<file path="src/rtl/filtros_pkg.sv">
// filtros_pkg: shared types, defaults and pointer wrap arithmetic for the filter datapath
package filtros_pkg;

    localparam int ANCHO_DATO_DEF = 8;
    localparam int ANCHO_DIR_DEF  = 16;

    typedef enum logic [1:0] {
        E_REPOSO,
        E_PEDIR,
        E_ESPERA,
        E_ENTREGA
    } estado_t;

    // Sum of two addresses; results beyond lim wrap back to base
    function automatic logic [31:0] wrap_add(
        input logic [31:0] a,
        input logic [31:0] b,
        input logic [31:0] base,
        input logic [31:0] lim
    );
        logic [31:0] s;
        s = a + b;
        return (s > lim) ? base + (s - lim - 32'd1) : s;
    endfunction

endpackage

</file>
<file path="src/rtl/contador_direcciones_ventana.sv">
// contador_direcciones_ventana: window address pointers (column base, current row address, column index)
//   clk, reset (sync, active-low)
//   actualizar_pos_mem : step one row down
//   liberar_bus_mem    : move to next column, restart at its top
//   reiniciar_dir      : back to pixel (0,0)
//   dir_actual         : address of the next pixel to read
//   fin_fila           : current column is the last of the row
module contador_direcciones_ventana
    import filtros_pkg::*;
#(
    parameter int ANCHO_DIR    = ANCHO_DIR_DEF,
    parameter int ANCHO_IMAGEN = 640,
    parameter int DIR_BASE     = 0,
    parameter int DIR_MAX      = 65535
) (
    input  logic                 clk,
    input  logic                 reset,
    input  logic                 actualizar_pos_mem,
    input  logic                 liberar_bus_mem,
    input  logic                 reiniciar_dir,
    output logic [ANCHO_DIR-1:0] dir_actual,
    output logic                 fin_fila
);

    localparam int ANCHO_COL = $clog2(ANCHO_IMAGEN);

    logic [ANCHO_DIR-1:0] col_base;
    logic [ANCHO_DIR-1:0] col_sig;
    logic [ANCHO_COL-1:0] columna;

    // Column base advances linearly, so stepping past the row end lands on the next row
    assign col_sig  = ANCHO_DIR'(wrap_add(32'(col_base), 32'd1, DIR_BASE, DIR_MAX));
    assign fin_fila = columna == ANCHO_COL'(ANCHO_IMAGEN - 1);

    always_ff @(posedge clk) begin
        if (!reset || reiniciar_dir) begin
            col_base   <= ANCHO_DIR'(DIR_BASE);
            dir_actual <= ANCHO_DIR'(DIR_BASE);
            columna    <= '0;
        end else if (liberar_bus_mem) begin
            col_base   <= col_sig;
            dir_actual <= col_sig;
            columna    <= fin_fila ? '0 : columna + ANCHO_COL'(1);
        end else if (actualizar_pos_mem) begin
            dir_actual <= ANCHO_DIR'(wrap_add(32'(dir_actual), ANCHO_IMAGEN, DIR_BASE, DIR_MAX));
        end
    end

endmodule

</file>
<file path="src/rtl/responder_lectura_ventana.sv">
// responder_lectura_ventana: serves single-pixel window-fill reads from a fixed-latency memory
//   clk, reset (sync, active-low)
//   leer_dato             : one-cycle read request
//   actualizar_pos_mem, liberar_bus_mem, reiniciar_dir : window pointer controls
//   mem_dato              : memory read data
//   dato_leido_disponible : one-cycle pulse, dato_leido valid
//   dato_leido            : last pixel read, held
//   mem_rd_en, mem_dir    : memory read strobe and registered address
//   bus_ocupado           : a read is in progress
//   fin_fila              : last column of the row
//   error_solicitud       : sticky, request arrived while busy
module responder_lectura_ventana
    import filtros_pkg::*;
#(
    parameter int ANCHO_DATO   = ANCHO_DATO_DEF,
    parameter int ANCHO_DIR    = ANCHO_DIR_DEF,
    parameter int ANCHO_IMAGEN = 640,
    parameter int LATENCIA_MEM = 2,
    parameter int DIR_BASE     = 0,
    parameter int DIR_MAX      = 65535
) (
    input  logic                  clk,
    input  logic                  reset,
    input  logic                  leer_dato,
    input  logic                  actualizar_pos_mem,
    input  logic                  liberar_bus_mem,
    input  logic                  reiniciar_dir,
    input  logic [ANCHO_DATO-1:0] mem_dato,
    output logic                  dato_leido_disponible,
    output logic [ANCHO_DATO-1:0] dato_leido,
    output logic                  mem_rd_en,
    output logic [ANCHO_DIR-1:0]  mem_dir,
    output logic                  bus_ocupado,
    output logic                  fin_fila,
    output logic                  error_solicitud
);

    localparam int ANCHO_CNT = $clog2(LATENCIA_MEM + 1);

    estado_t              estado, estado_sig;
    logic [ANCHO_CNT-1:0] cnt, cnt_sig;
    logic                 captura;
    logic [ANCHO_DIR-1:0] dir_actual;

    contador_direcciones_ventana #(
        .ANCHO_DIR   (ANCHO_DIR),
        .ANCHO_IMAGEN(ANCHO_IMAGEN),
        .DIR_BASE    (DIR_BASE),
        .DIR_MAX     (DIR_MAX)
    ) u_contador (
        .clk               (clk),
        .reset             (reset),
        .actualizar_pos_mem(actualizar_pos_mem),
        .liberar_bus_mem   (liberar_bus_mem),
        .reiniciar_dir     (reiniciar_dir),
        .dir_actual        (dir_actual),
        .fin_fila          (fin_fila)
    );

    assign mem_rd_en             = estado == E_PEDIR;
    assign dato_leido_disponible = estado == E_ENTREGA;
    assign bus_ocupado           = estado != E_REPOSO;

    // The counter holds the remaining wait cycles; the last one is the sampling cycle
    always_comb begin
        estado_sig = estado;
        cnt_sig    = cnt;
        captura    = 1'b0;
        case (estado)
            E_REPOSO:  estado_sig = leer_dato ? E_PEDIR : E_REPOSO;
            E_PEDIR: begin
                cnt_sig    = ANCHO_CNT'(LATENCIA_MEM);
                estado_sig = E_ESPERA;
            end
            E_ESPERA: begin
                cnt_sig    = cnt - ANCHO_CNT'(1);
                captura    = cnt == ANCHO_CNT'(1);
                estado_sig = captura ? E_ENTREGA : E_ESPERA;
            end
            E_ENTREGA: estado_sig = E_REPOSO;
            default:   estado_sig = E_REPOSO;
        endcase
    end

    always_ff @(posedge clk) begin
        if (!reset) begin
            estado          <= E_REPOSO;
            cnt             <= '0;
            mem_dir         <= '0;
            dato_leido      <= '0;
            error_solicitud <= 1'b0;
        end else begin
            estado <= estado_sig;
            cnt    <= cnt_sig;
            // Address is frozen when the request is accepted, so same-cycle pointer moves cannot disturb it
            if (estado == E_REPOSO && leer_dato)
                mem_dir <= dir_actual;
            if (captura)
                dato_leido <= mem_dato;
            if (leer_dato && bus_ocupado)
                error_solicitud <= 1'b1;
        end
    end

endmodule
</file>
<file path="config.mk">
export PLATFORM = ihp-sg13g2
export DESIGN_NAME = responder_lectura_ventana
export DESIGN_NICKNAME = d
export VERILOG_FILES = /design/src/rtl/filtros_pkg.sv /design/src/rtl/contador_direcciones_ventana.sv /design/src/rtl/responder_lectura_ventana.sv
export SDC_FILE = /design/constraint.sdc
export NUM_CORES = 1
export LEC_CHECK = 0
export BUFFER_PORTS_ARGS = -buffer_cell sg13g2_buf_2
export CELL_PAD_IN_SITES_DETAIL_PLACEMENT = 1
export CELL_PAD_IN_SITES_GLOBAL_PLACEMENT = 1
export CORE_UTILIZATION = 40
export CTS_BUF_LIST = sg13g2_buf_16
export DETAILED_ROUTE_END_ITERATION = 10
export PLACE_DENSITY = 0.68
export RECOVER_POWER = 100
export SYNTH_ARGS = -nofsm -noshare
export SYNTH_HDL_FRONTEND = slang
export SYNTH_HIERARCHICAL = 1
export SYNTH_SLANG_ARGS = --single-unit
export TNS_END_PERCENT = 5
</file>
<file path="constraint.sdc">
create_clock -name clk -period 1.2 [get_ports clk]
set_input_delay 0.12 -clock clk [delete_from_list [all_inputs] [get_ports clk]]
set_output_delay 0.12 -clock clk [all_outputs]
set_load 0.01 [all_outputs]
</file>
Yosys cells after proc, flatten, opt, wreduce, memory -nomap -nowiden
Cells that the tools add are included.

word-level totals
  bits of input ports = 14
  RAM bits = 0
  output and inout bits = 29
  ROM bits = 0
  bits in registers = 71
  logic and storage cells = 41
  bits in latches = 0
  memories = 0

cells by class
  div/mod/pow operators = 0
  add/subtract/negate cells = 8
  bitwise gates (word level) = 0
  eq/ne operators = 5
  mux-type cells = 10
  reduce and logical (&&, ||, !) cells = 8
  $mul = 0
  shifts and indexed selects = 0
  order comparisons = 2

operators with widths
  cell                    count
  $mux 16                 4
  $gt 17x16->1 const B    2
  $sub 16x1->16 const B   2
  $sub 16x16->16 const B  2
  $add 16x1->17 const B   1
  $add 16x10->17 const B  1
  $add 10x1->10 const B   1
  $eq 10x10->1 const B    1
  $mux 10                 1
  $pmux 2 s4              1
  $reduce_bool 2->1       3
  $eq 2x1->1 const B      2
  $eq 2x2->1 const B      2
  $pmux 2 s2              1
  $mux 1                  3
  $logic_and 1x1->1       2
  $logic_not 2->1         1
  $sub 2x1->2 const B     1
  $logic_not 1->1         1
  $logic_or 1x1->1        1

Depth between registers and ports, before layout
Gate-level depths: netlist of the first run.

  word-level depth = 6
  depth in mapped cells = 6
  gate-level depth less buffers = 5

Modules after synthesis
Netlist of the first run, hierarchy kept.

by module, submodules not included
  module                        seq. area each (um^2)  cells an instance  instances  area an instance (um^2)
  contador_direcciones_ventana  2057.5                 244                1          4060.6
  responder_lectura_ventana     1420.7                 137                1          2578.3

Worst setup path before layout of the first run
OpenSTA, ideal clock, no wires.

  kind = reg2reg
  from = register u_contador.col_base[1]
  to = register u_contador.dir_actual[13]
  required time = 1.072 ns
  data arrival time = 0.978 ns
  buffers on the path = 0
  cell stages (with the launch flop) = 6
  path slack = 0.094 ns
  cells stage by stage = dfrbpq_1 -> nand3_1 -> nor3_2 -> nor2b_2 -> xnor2_1 -> a21oi_1

on the way
  cells in the longest elaborated chain, start to end = 5

ends and longest elaborated chain
  what                    RTL line                            source
  start, declared         contador_direcciones_ventana.sv:27  logic [ANCHO_DIR-1:0] col_base;
  start signal, assigned  contador_direcciones_ventana.sv:37  col_base <= ANCHO_DIR'(DIR_BASE);
  start signal, assigned  contador_direcciones_ventana.sv:41  col_base <= col_sig;
  $add 16x1->17 *         filtros_pkg.sv:22                   s = a + b;
  $sub 16x16->16          filtros_pkg.sv:23                   return (s > lim) ? base + (s - lim - 32'd1) : s;
  $sub 16x1->16           filtros_pkg.sv:23
  $mux 16 *               filtros_pkg.sv:23
  $mux 16 *               contador_direcciones_ventana.sv:40  end else if (liberar_bus_mem) begin
  end signal, assigned    contador_direcciones_ventana.sv:38  dir_actual <= ANCHO_DIR'(DIR_BASE);
  end signal, assigned    contador_direcciones_ventana.sv:42  dir_actual <= col_sig;
  end signal, assigned    contador_direcciones_ventana.sv:45  dir_actual <= ANCHO_DIR'(wrap_add(32'(dir_actual), ANCHO_IMAGEN, DIR_BASE, DIR_MAX));
  end, declared           contador_direcciones_ventana.sv:21  output logic [ANCHO_DIR-1:0] dir_actual,

Every way passes the cells marked *; elsewhere a longest branch is shown, timed or not.
A chain may end at the register's enable or synchronous reset.

Final worst setup path of the first run
  from = register u_contador.col_base[2]
  to = register u_contador.dir_actual[10]

The elaborated chain is that of the path after synthesis.

==> results of run 1 <==
## per-layer routing
layer	wire length [um]	part of all wire	vias up
Metal5	0	0	-
Metal2	6120	0.55	1211
Metal3	4940	0.44	12
Metal1	-	-	1573
Metal4	69	0.0062	0
## final timing paths
check,start,to,slack (ps),cells past startpoint
setup / recovery,u_contador/col_base[2],u_contador/dir_actual[10],90,6
hold / removal,leer_dato,mem_dir[5],150,3
setup reg to reg,u_contador/col_base[2],u_contador/dir_actual[10],90,6
hold reg to reg,error_solicitud,error_solicitud,280,2
## cell families (layout without fill, tap and decap cells)
family | after synthesis | in the layout | synth area share
AOI/OAI and AO/OA | 71 | 71 | 0.0987
xor gates and xnor gates | 44 | 44 | 0.0962
buffers and inverters | 33 | 121 | 0.0547
muxes | 10 | 10 | 0.0273
other | 2 | 71 | 0.00219
DFF | 71 | 71 | 0.524
and+or+nand+nor | 150 | 150 | 0.197
## layout by cell type, fill, tap and decap left out, drive strengths merged, types with 2 or more instances in the layout
cell,count
nand2,22
nand3b,2
xnor2,24
tiehi,71
dfrbpq,71
or3,3
xor2,20
nor3,7
nor2b,9
nor2,45
inv,20
nand2b,7
mux2,10
nand4,7
and2,18
buf,101
nand3,27
o21ai,33
and3,2
a21oi,35
## critical path, delay by kind of cell (launching register included)
kind / cells / cell delay (ps)
compound gates: 1 / 70
flops: 1 / 230
buf+inv: 1 / 130
simple gates: 3 / 450
xor+xnor: 1 / 110
## area by class of cell
cell class	count	area share
clock inverters	9	0.00590
clock buffers	17	0.0929
flip-flops and latches	71	0.419
repair buffers	84	0.0767
tie cells	71	0.0621
inverters	11	0.00721
multi-input cells	275	0.336
## flip-flops by register name, indices dropped and copies added, names as in the netlist
signal / cells
dato_leido: 8
mem_dir: 16
u_contador/col_base: 16
error_solicitud: 1
u_contador/columna: 10
u_contador/dir_actual: 16
estado: 2
cnt: 2
## per-stage QoR
step / worst slack [ps] / cells / setup TNS [ps]
floorplan: 93.8 / 450 / 0
detailed placement: 73.3 / 510 / 0
CTS: 64.9 / 536 / 0
global placement: 115 / 510 / 0
finish: 90.0 / 538 / 0
global route: -23.1 / 538 / -31.0
## repair_timing
action	4_1_cts	5_1_grt
resized for setup	0	1
setup buffers	0	2
hold buffers	0	0
endpoints found under the setup margin	0	5
## power by group through the flow
stage                     combinational, mW  sequential, mW  clock, mW
final                                 0.241            3.29       2.89
after global routing                  0.277            3.30       3.07
after CTS                             0.253            3.29       2.95
after detailed placement              0.251            3.32          0
after global placement                0.247            3.32          0
after floorplan                       0.218            3.31          0
==> metrics, run 1 <==
max-fanout violation count 1; CTS tree done; initial antenna violation count 0; sequential share of power 0.512; post-route cell area 8300 um^2; TritonRoute pass-1 iters 4; Ports 43; Req. time, crit path 1290 ps; Die H 164 um; critical path's slowest cell dfrbpq_1; fin util 0.519; slew at the pin closest to its max-slew limit 328 ps; Final Hold Vio Count 0; Int Pwr 5.41 mW; Metal2 Use GR 0.150; Die Area 26800 um^2; FP Rows 33; Clock transition at path regs 20 ps; average size of a mapped cell 17.4 um^2; DR WL/cell 20.7 um; top cell type's share of synthesized area 0.524; register bit total from synthesis 71; GR peak layer Metal2; H-tree depth 4; hold crit path type primary input to register; pin count of the biggest net entering global routing 17; Port Buffer Count 42; Filler cells 1068; crit path capture type register; Clk Latency, worst-skew pair 220 ps; crit path cell chain nand3_1 -> nor3_2 -> buf_2 -> nand2_1 -> xnor2_1 -> a21oi_1; Comb power frac 0.038; Multi-input gate area 2790 um^2; Clock Power Share 0.450; PwrDens 774 nW/um^2; Max Slew Vio Count 0; clk buf depth 2; First DRT Iteration DRCs 135; Syn. warnings 4; most frequent cells after synthesis 71 x dfrbpq_1, 43 x nor2_1, 35 x a21oi_1, 33 x o21ai_1, 27 x nand3_1; cell taking the most area after synthesis dfrbpq_1; crit path max fanout 5; final worst path period share 0.925; Leakage 475 nW; register area share after synthesis 0.524; achievable frequency 0.901 GHz; share of cells above drive strength 1 0.0706; max_slew headroom 0.869; critical path class register to register; Area Growth Syn to Fin 25.0%; max_cap viols 0; NumNets Final 545; Diodes inserted 0; startpoint class of the critical path register; Switching Share 0.158; top cells by area, synth dfrbpq_1 52%, xnor2_1 5.2%, a21oi_1 4.8%, nor2_1 4.7%, o21ai_1 4.5%; clk root buf buf_16; Vias per Instance 5.20; Most used DFF post-synth dfrbpq_1; Tmin final 1110 ps; starting density of the core 0.415; clock sinks 71; sw power 1.02 mW; ANT nets after route 0; grt total ovfl 0; count leader, synth dfrbpq_1; Routability Congestion 0.450; Gate Count Post-Synth 381; outcome finished, violations left; GR Util Metal4 0.000682; Critical Path Max Stage Delay 230 ps; Finish-stage setup viols 0; vias in the first global route 3092; Num CTS Buffers 17; Post-route DRC 0; Metal3 Use GR 0.0991; CP arrival 1200 ps; vias 2796; failing checks max-fanout violations; die width 164 um; first-pass GRT wire length 18400 um; n_taps 0; synthesized cell area 6640 um^2; Pwr Total 6.42 mW; GRT Total Usage 0.0612; Reg area 3480 um^2; Post-DP HPWL 8580 um; Peak VDD IR 5040 uV; Hold WS 152 ps; post-route clock skew 9.65 ps; DRT Wirelength 11100 um; core area 16000 um^2; post-synth cell types 32; Placed Area 7520 um^2
No activity file was read; power rests on OpenSTA's default activity.
==> run 2: changes to the inputs <==
- CORE_UTILIZATION: 40 -> 47
- PLACE_DENSITY: 0.68 -> 0.78
==> run 2 against run 1 <==
Compared with the run above:
- the flow still finishes with violations (max-fanout violations)
- count of clock-buffer cells in the layout did not move
- critical path depth did not move
- largest power group unchanged
- cell area rose by 0.42%
- via count rose by 0.82%
==> metrics, run 2 (synthesized netlist as in run 1, its figures left out) <==
achievable frequency 0.894 GHz (was 0.901 GHz); DR WL/cell 21.2 um (was 20.7 um); CTS tree done (unchanged); Post-DP HPWL 8620 um (was 8580 um); Metal2 Use GR 0.181 (was 0.150); Clock Power Share 0.451 (was 0.450); First DRT Iteration DRCs 106 (was 135); share of cells above drive strength 1 0.0778 (was 0.0706); grt total ovfl 0 (unchanged); Hold Path Stages 3 (unchanged); max_slew headroom 0.855 (was 0.869); Inst Count DP 511 (was 510); top flop regs mem_dir (16), u_contador/col_base (16), u_contador/dir_actual (16) (unchanged); Port Buffer Count 42 (unchanged); most frequent cells in the layout 71 x tiehi, 70 x dfrbpq_1, 69 x buf_1, 43 x nor2_1, 35 x a21oi_1 (was 71 x dfrbpq_1, 71 x tiehi, 69 x buf_1, 43 x nor2_1, 35 x a21oi_1); crit path capture type register (unchanged); critical path class register to register (unchanged); Comb power frac 0.040 (was 0.038); Metal3 Use GR 0.103 (was 0.0991); max_cap viols 0 (unchanged); outcome finished, violations left (unchanged); Clock transition at path regs 20 ps (about the same); most common cell after layout, fill and taps aside tiehi; post-route cell area 8340 um^2 (was 8300 um^2); sw power 1.04 mW (was 1.02 mW); slew at the pin closest to its max-slew limit 364 ps (was 328 ps); TritonRoute pass-1 iters 4 (unchanged); n_taps 0 (unchanged); NumNets Final 547 (was 545); startpoint class of the critical path register (unchanged); Finish-stage setup viols 0 (unchanged); post-route clock skew 6.71 ps (was 9.65 ps); Switching Share 0.161 (was 0.158); Final WS setup 81.4 ps (was 90.0 ps); first-pass GRT wire length 18800 um (was 18400 um); die width 154 um (was 164 um); H-tree depth 4 (unchanged); Final Hold Vio Count 0 (unchanged); Vias per Instance 5.22 (was 5.20); Diodes inserted 0 (unchanged); Int Pwr 5.41 mW (about the same); R2R Path Start u_contador/col_base[0] (was u_contador/col_base[2]); RSZ-0062 raised after global routing yes; Req. time, crit path 1280 ps (was 1290 ps); Hold WS 141 ps (was 152 ps); Ports 43 (unchanged); initial antenna violation count 0 (unchanged); Post-route DRC 0 (unchanged); Finished Layout Cells 540 (was 538); hold crit path type primary input to register (unchanged); Num CTS Buffers 17 (unchanged); Filler cells 927 (was 1068); DRT Wirelength 11400 um (was 11100 um); crit path max fanout 6 (was 5); vias in the first global route 3070 (was 3092); Peak VDD IR 11900 uV (was 5040 uV); Clk Latency, worst-skew pair 210 ps (was 220 ps); clk root buf buf_16 (unchanged); Die Area 23700 um^2 (was 26800 um^2); clk buf depth 2 (unchanged); Tmin final 1120 ps (was 1110 ps); GR peak layer Metal2 (unchanged); Worst Hold End mem_dir[5] (unchanged); max-fanout violation count 1 (unchanged); hold path start leer_dato (unchanged); Reg2Reg Capture Point u_contador/col_base[8] (was u_contador/dir_actual[10]); Placed Area 7530 um^2 (was 7520 um^2); Routability Congestion 0.445 (was 0.450); CTS Hold Bufs 0 (unchanged); Die H 154 um (was 164 um); Max Slew Vio Count 0 (unchanged); Area Growth Syn to Fin 25.6% (was 25.0%); core area 13900 um^2 (was 16000 um^2); Register-to-Register Setup Slack 80 ps (was 90 ps); DP Worst Slack 67.3 ps (was 73.3 ps); starting density of the core 0.478 (was 0.415); CP arrival 1200 ps (about the same); ANT nets after route 0 (unchanged); failing checks max-fanout violations (unchanged); Leakage 336 nW (was 475 nW); GRT Total Usage 0.0687 (was 0.0612); pin count of the biggest net entering global routing 17 (unchanged); Pwr Total 6.45 mW (was 6.42 mW); vias 2819 (was 2796); clock sinks 71 (unchanged); sequential share of power 0.510 (was 0.512); final worst path period share 0.932 (was 0.925); R2R depth 6 (unchanged); GR Util Metal4 0 (was 0.000682); FP Rows 31 (was 33); PwrDens 774 nW/um^2 (about the same)
==> run 2: how the worst max path moves through the flow <==
| stage | start | end |
|---|---|---|
| floorplan | u_contador/col_base[1] | u_contador/dir_actual[13] |
| global placement | u_contador/col_base[2] | u_contador/dir_actual[12] |
| detailed placement | u_contador/col_base[2] | u_contador/col_base[8] |
| CTS | u_contador/col_base[2] | u_contador/dir_actual[12] |
| global route | u_contador/col_base[0] | u_contador/dir_actual[5] |
| finish | u_contador/col_base[0] | u_contador/col_base[8] |
==> run 2: critical path: stages (launching register included) <==
cell and delay, ps:
dfrbpq_1 210, nand3_1 180, buf_2 130, nor2_2 120, nand4_1 160, xor2_1 130, nor2_1 60
==> run 2: final cells by class <==
| cell class | count | area (um^2) | area share |
|---|---|---|---|
| clock buffer | 17 | 771 | 0.0925 |
| inverter | 11 | 72.6 | 0.00871 |
| tie | 71 | 515 | 0.0618 |
| clock inverter | 9 | 49.0 | 0.00588 |
| multi-input combinational | 275 | 2790 | 0.334 |
| timing repair buffer | 86 | 660 | 0.0792 |
| sequential | 71 | 3480 | 0.418 |
==> run 2: power groups by stage <==
stage / clock [mW] / combinational [mW] / sequential [mW]
after CTS: 2.94 / 0.258 / 3.29
after floorplan: 0 / 0.218 / 3.31
after global placement: 0 / 0.245 / 3.31
after global routing: 3.06 / 0.289 / 3.29
after detailed placement: 0 / 0.254 / 3.31
final: 2.91 / 0.255 / 3.29
==> run 2: what timing repair did <==
| action | CTS | global route |
|---|---|---|
| setup buffers | 0 | 3 |
| pin swaps | 1 | 8 |
| setup endpoints to repair | 1 | 8 |
| hold endpoints to repair | 0 | 0 |
| resized for setup | 0 | 4 |
==> run 2: through the flow <==
step,util,TNS [ps]
after floorplan,-,0
after global placement,0.542,0
after detailed placement,0.542,0
after CTS,0.601,0
after global routing,0.600,-78.6
final,0.600,0
==> run 2: per-layer routing <==
| metal | share of wire | wire length (um) | vias to the layer above |
|---|---|---|---|
| Metal4 | 0.0042 | 48 | 0 |
| Metal1 | - | - | 1570 |
| Metal5 | 0 | 0 | - |
| Metal3 | 0.41 | 4660 | 12 |
| Metal2 | 0.59 | 6730 | 1237 |
==> run 3: changes to the inputs <==
- PLACE_DENSITY: 0.78 -> 0.79
==> run 3 against run 2 <==
Compared with the run above:
- the flow still finishes with violations (max-fanout violations)
- first-iteration DRC count rose by 37%
- via count fell by 1.7%
- global-route usage about the same
- clock power is essentially flat
- combinational power about the same
- non-clock buffer count decreased by 7
- clock skew shrank 2.4 ps
- critical endpoint is now u_contador/dir_actual[15]
==> metrics, run 3 (synthesized netlist as in run 1, its figures left out) <==
Tmin final 1150 ps (was 1120 ps); DRT Wirelength 11300 um (was 11400 um); vias in the first global route 3092 (was 3070); critical path class register to register (unchanged); final worst path period share 0.954 (was 0.932); outcome finished, violations left (unchanged); Port Buffer Count 42 (unchanged); sw power 1.02 mW (was 1.04 mW); clock sinks 71 (unchanged); Hold WS 149 ps (was 141 ps); Final TNS setup 0 ps (unchanged); startpoint class of the critical path register (unchanged); Post-route DRC 0 (unchanged); n_taps 0 (unchanged); R2R Path Start u_contador/col_base[5] (was u_contador/col_base[0]); Stages on worst setup path 6 (unchanged); H-tree depth 4 (unchanged); top flop regs mem_dir (16), u_contador/col_base (16), u_contador/dir_actual (16) (unchanged); CTS tree done (unchanged); grt total ovfl 0 (unchanged); Leakage 340 nW (was 336 nW); Area Growth Syn to Fin 24.5% (was 25.6%); NumNets Final 540 (was 547); DR WL/cell 21.2 um (about the same); share of cells above drive strength 1 0.0657 (was 0.0778); starting density of the core 0.478 (unchanged); Req. time, crit path 1280 ps (about the same); RSZ-0062 raised after global routing yes (unchanged); First DRT Iteration DRCs 145 (was 106); crit path max fanout 4 (was 6); Register-to-Register Setup Slack 50 ps (was 80 ps); clk root buf buf_16 (unchanged); Int Pwr 5.41 mW (about the same); initial antenna violation count 0 (unchanged); Critical Path Source u_contador/col_base[5] (was u_contador/col_base[0]); post-route clock skew 4.29 ps (was 6.71 ps); CTS resizes 0 (unchanged); ANT nets after route 0 (unchanged); most frequent cells in the layout 71 x dfrbpq_1, 71 x tiehi, 67 x buf_1, 43 x nor2_1, 35 x a21oi_1 (was 71 x tiehi, 70 x dfrbpq_1, 69 x buf_1, 43 x nor2_1, 35 x a21oi_1); FP Rows 31 (unchanged); CP top delay family simple AND/OR/NAND/NOR gates (unchanged); Routability Congestion 0.449 (was 0.445); Diodes inserted 0 (unchanged); Post-DP HPWL 8390 um (was 8620 um); core area 13900 um^2 (unchanged); TritonRoute pass-1 iters 4 (unchanged); Peak VDD IR 13100 uV (was 11900 uV); critical path's slowest cell nor4_2 (was dfrbpq_1); Reg2Reg Capture Point u_contador/dir_actual[15] (was u_contador/col_base[8]); achievable frequency 0.873 GHz (was 0.894 GHz); Clk Latency, worst-skew pair 210 ps (about the same); Finished Layout Cells 533 (was 540); R2R depth 6 (unchanged); Die Area 23700 um^2 (unchanged); Final WS setup 54.8 ps (was 81.4 ps); Num CTS Buffers 17 (unchanged); die width 154 um (unchanged); clk buf depth 2 (unchanged); Die H 154 um (unchanged); max_slew headroom 0.850 (was 0.855); slew at the pin closest to its max-slew limit 376 ps (was 364 ps); failing checks max-fanout violations (unchanged); first-pass GRT wire length 18600 um (was 18800 um); max_cap viols 0 (unchanged); hold path start leer_dato (unchanged); Comb power frac 0.039 (was 0.040); CTS Hold Bufs 0 (unchanged); crit path cell chain nand3_1 -> buf_1 -> nor4_2 -> nand2_1 -> xor2_1 -> a21oi_1 (was nand3_1 -> buf_2 -> nor2_2 -> nand4_1 -> xor2_1 -> nor2_1); max-fanout violation count 1 (unchanged); Switching Share 0.159 (was 0.161); Finish-stage setup viols 0 (unchanged); Critical Path Max Stage Delay 260 ps (was 210 ps); PwrDens 778 nW/um^2 (was 774 nW/um^2); Final Hold Vio Count 0 (unchanged); Filler cells 935 (was 927); Clock transition at path regs 20 ps (about the same); crit path capture type register (unchanged); hold crit path type primary input to register (unchanged); pin count of the biggest net entering global routing 17 (unchanged); Vias per Instance 5.20 (was 5.22); Setup Buffers After CTS 0 (unchanged); worst path bufs/invs 1 (unchanged); CP arrival 1230 ps (was 1200 ps); DP Worst Slack 86.9 ps (was 67.3 ps); GRT Total Usage 0.0688 (was 0.0687); Inst Count DP 507 (was 511); Max Slew Vio Count 0 (unchanged); sequential share of power 0.512 (was 0.510); vias 2772 (was 2819); Ports 43 (unchanged); Critical Path End u_contador/dir_actual[15] (was u_contador/col_base[8]); Clock Power Share 0.449 (was 0.451)
-- run 3: cell count changes in the layout (fill, tap and decap cells not counted), sizes merged --
cell  delta
buf      -7
-- run 3: power groups by stage --
stage,Sequential (mW),Clock (mW),Combinational (mW)
4_1_cts,3.29,2.95,0.254
3_3_place_gp,3.31,0,0.242
6_report,3.29,2.89,0.252
3_5_place_dp,3.32,0,0.250
2_1_floorplan,3.31,0,0.218
5_1_grt,3.29,3.05,0.285
-- run 3: area by class of cell --
cell class,count,area [um^2],area share
tie cells,71,515,0.0623
flip-flops and latches,71,3480,0.421
multi-input cells,275,2790,0.337
inverters,11,72.6,0.00878
clock buffers,17,771,0.0933
repair buffers,79,595,0.0720
clock inverters,9,49.0,0.00592
-- run 3: layer usage --
layer	share of wire	routed length (um)	track usage	vias to the layer above
Metal5	0	0	0	-
Metal1	-	-	-	1557
Metal4	0.0026	29	0	0
Metal2	0.59	6720	0.183	1211
Metal3	0.40	4560	0.102	4
-- run 3: worst min-delay path: stages --
cell,delay (ps)
buf_2,100
nand3_1,50
a21oi_1,50
-- run 3: worst min path at each step --
stage                      end  slack, ps  cells past startpoint
3_3_place_gp   error_solicitud        270                      2
6_report            mem_dir[6]        150                      3
3_5_place_dp   error_solicitud        290                      2
2_1_floorplan       mem_dir[5]        280                      2
4_1_cts             mem_dir[6]        130                      3
5_1_grt             mem_dir[7]        140                      3
-- run 3: stage by stage --
stage | util | total power, mW | instance area, um^2
final | 0.595 | 6.43 | 8270
after global routing | 0.595 | 6.63 | 8270
after CTS | 0.599 | 6.49 | 8320
after detailed placement | 0.540 | 3.57 | 7500
after global placement | 0.540 | 3.56 | 7500
after floorplan | - | 3.53 | 7140
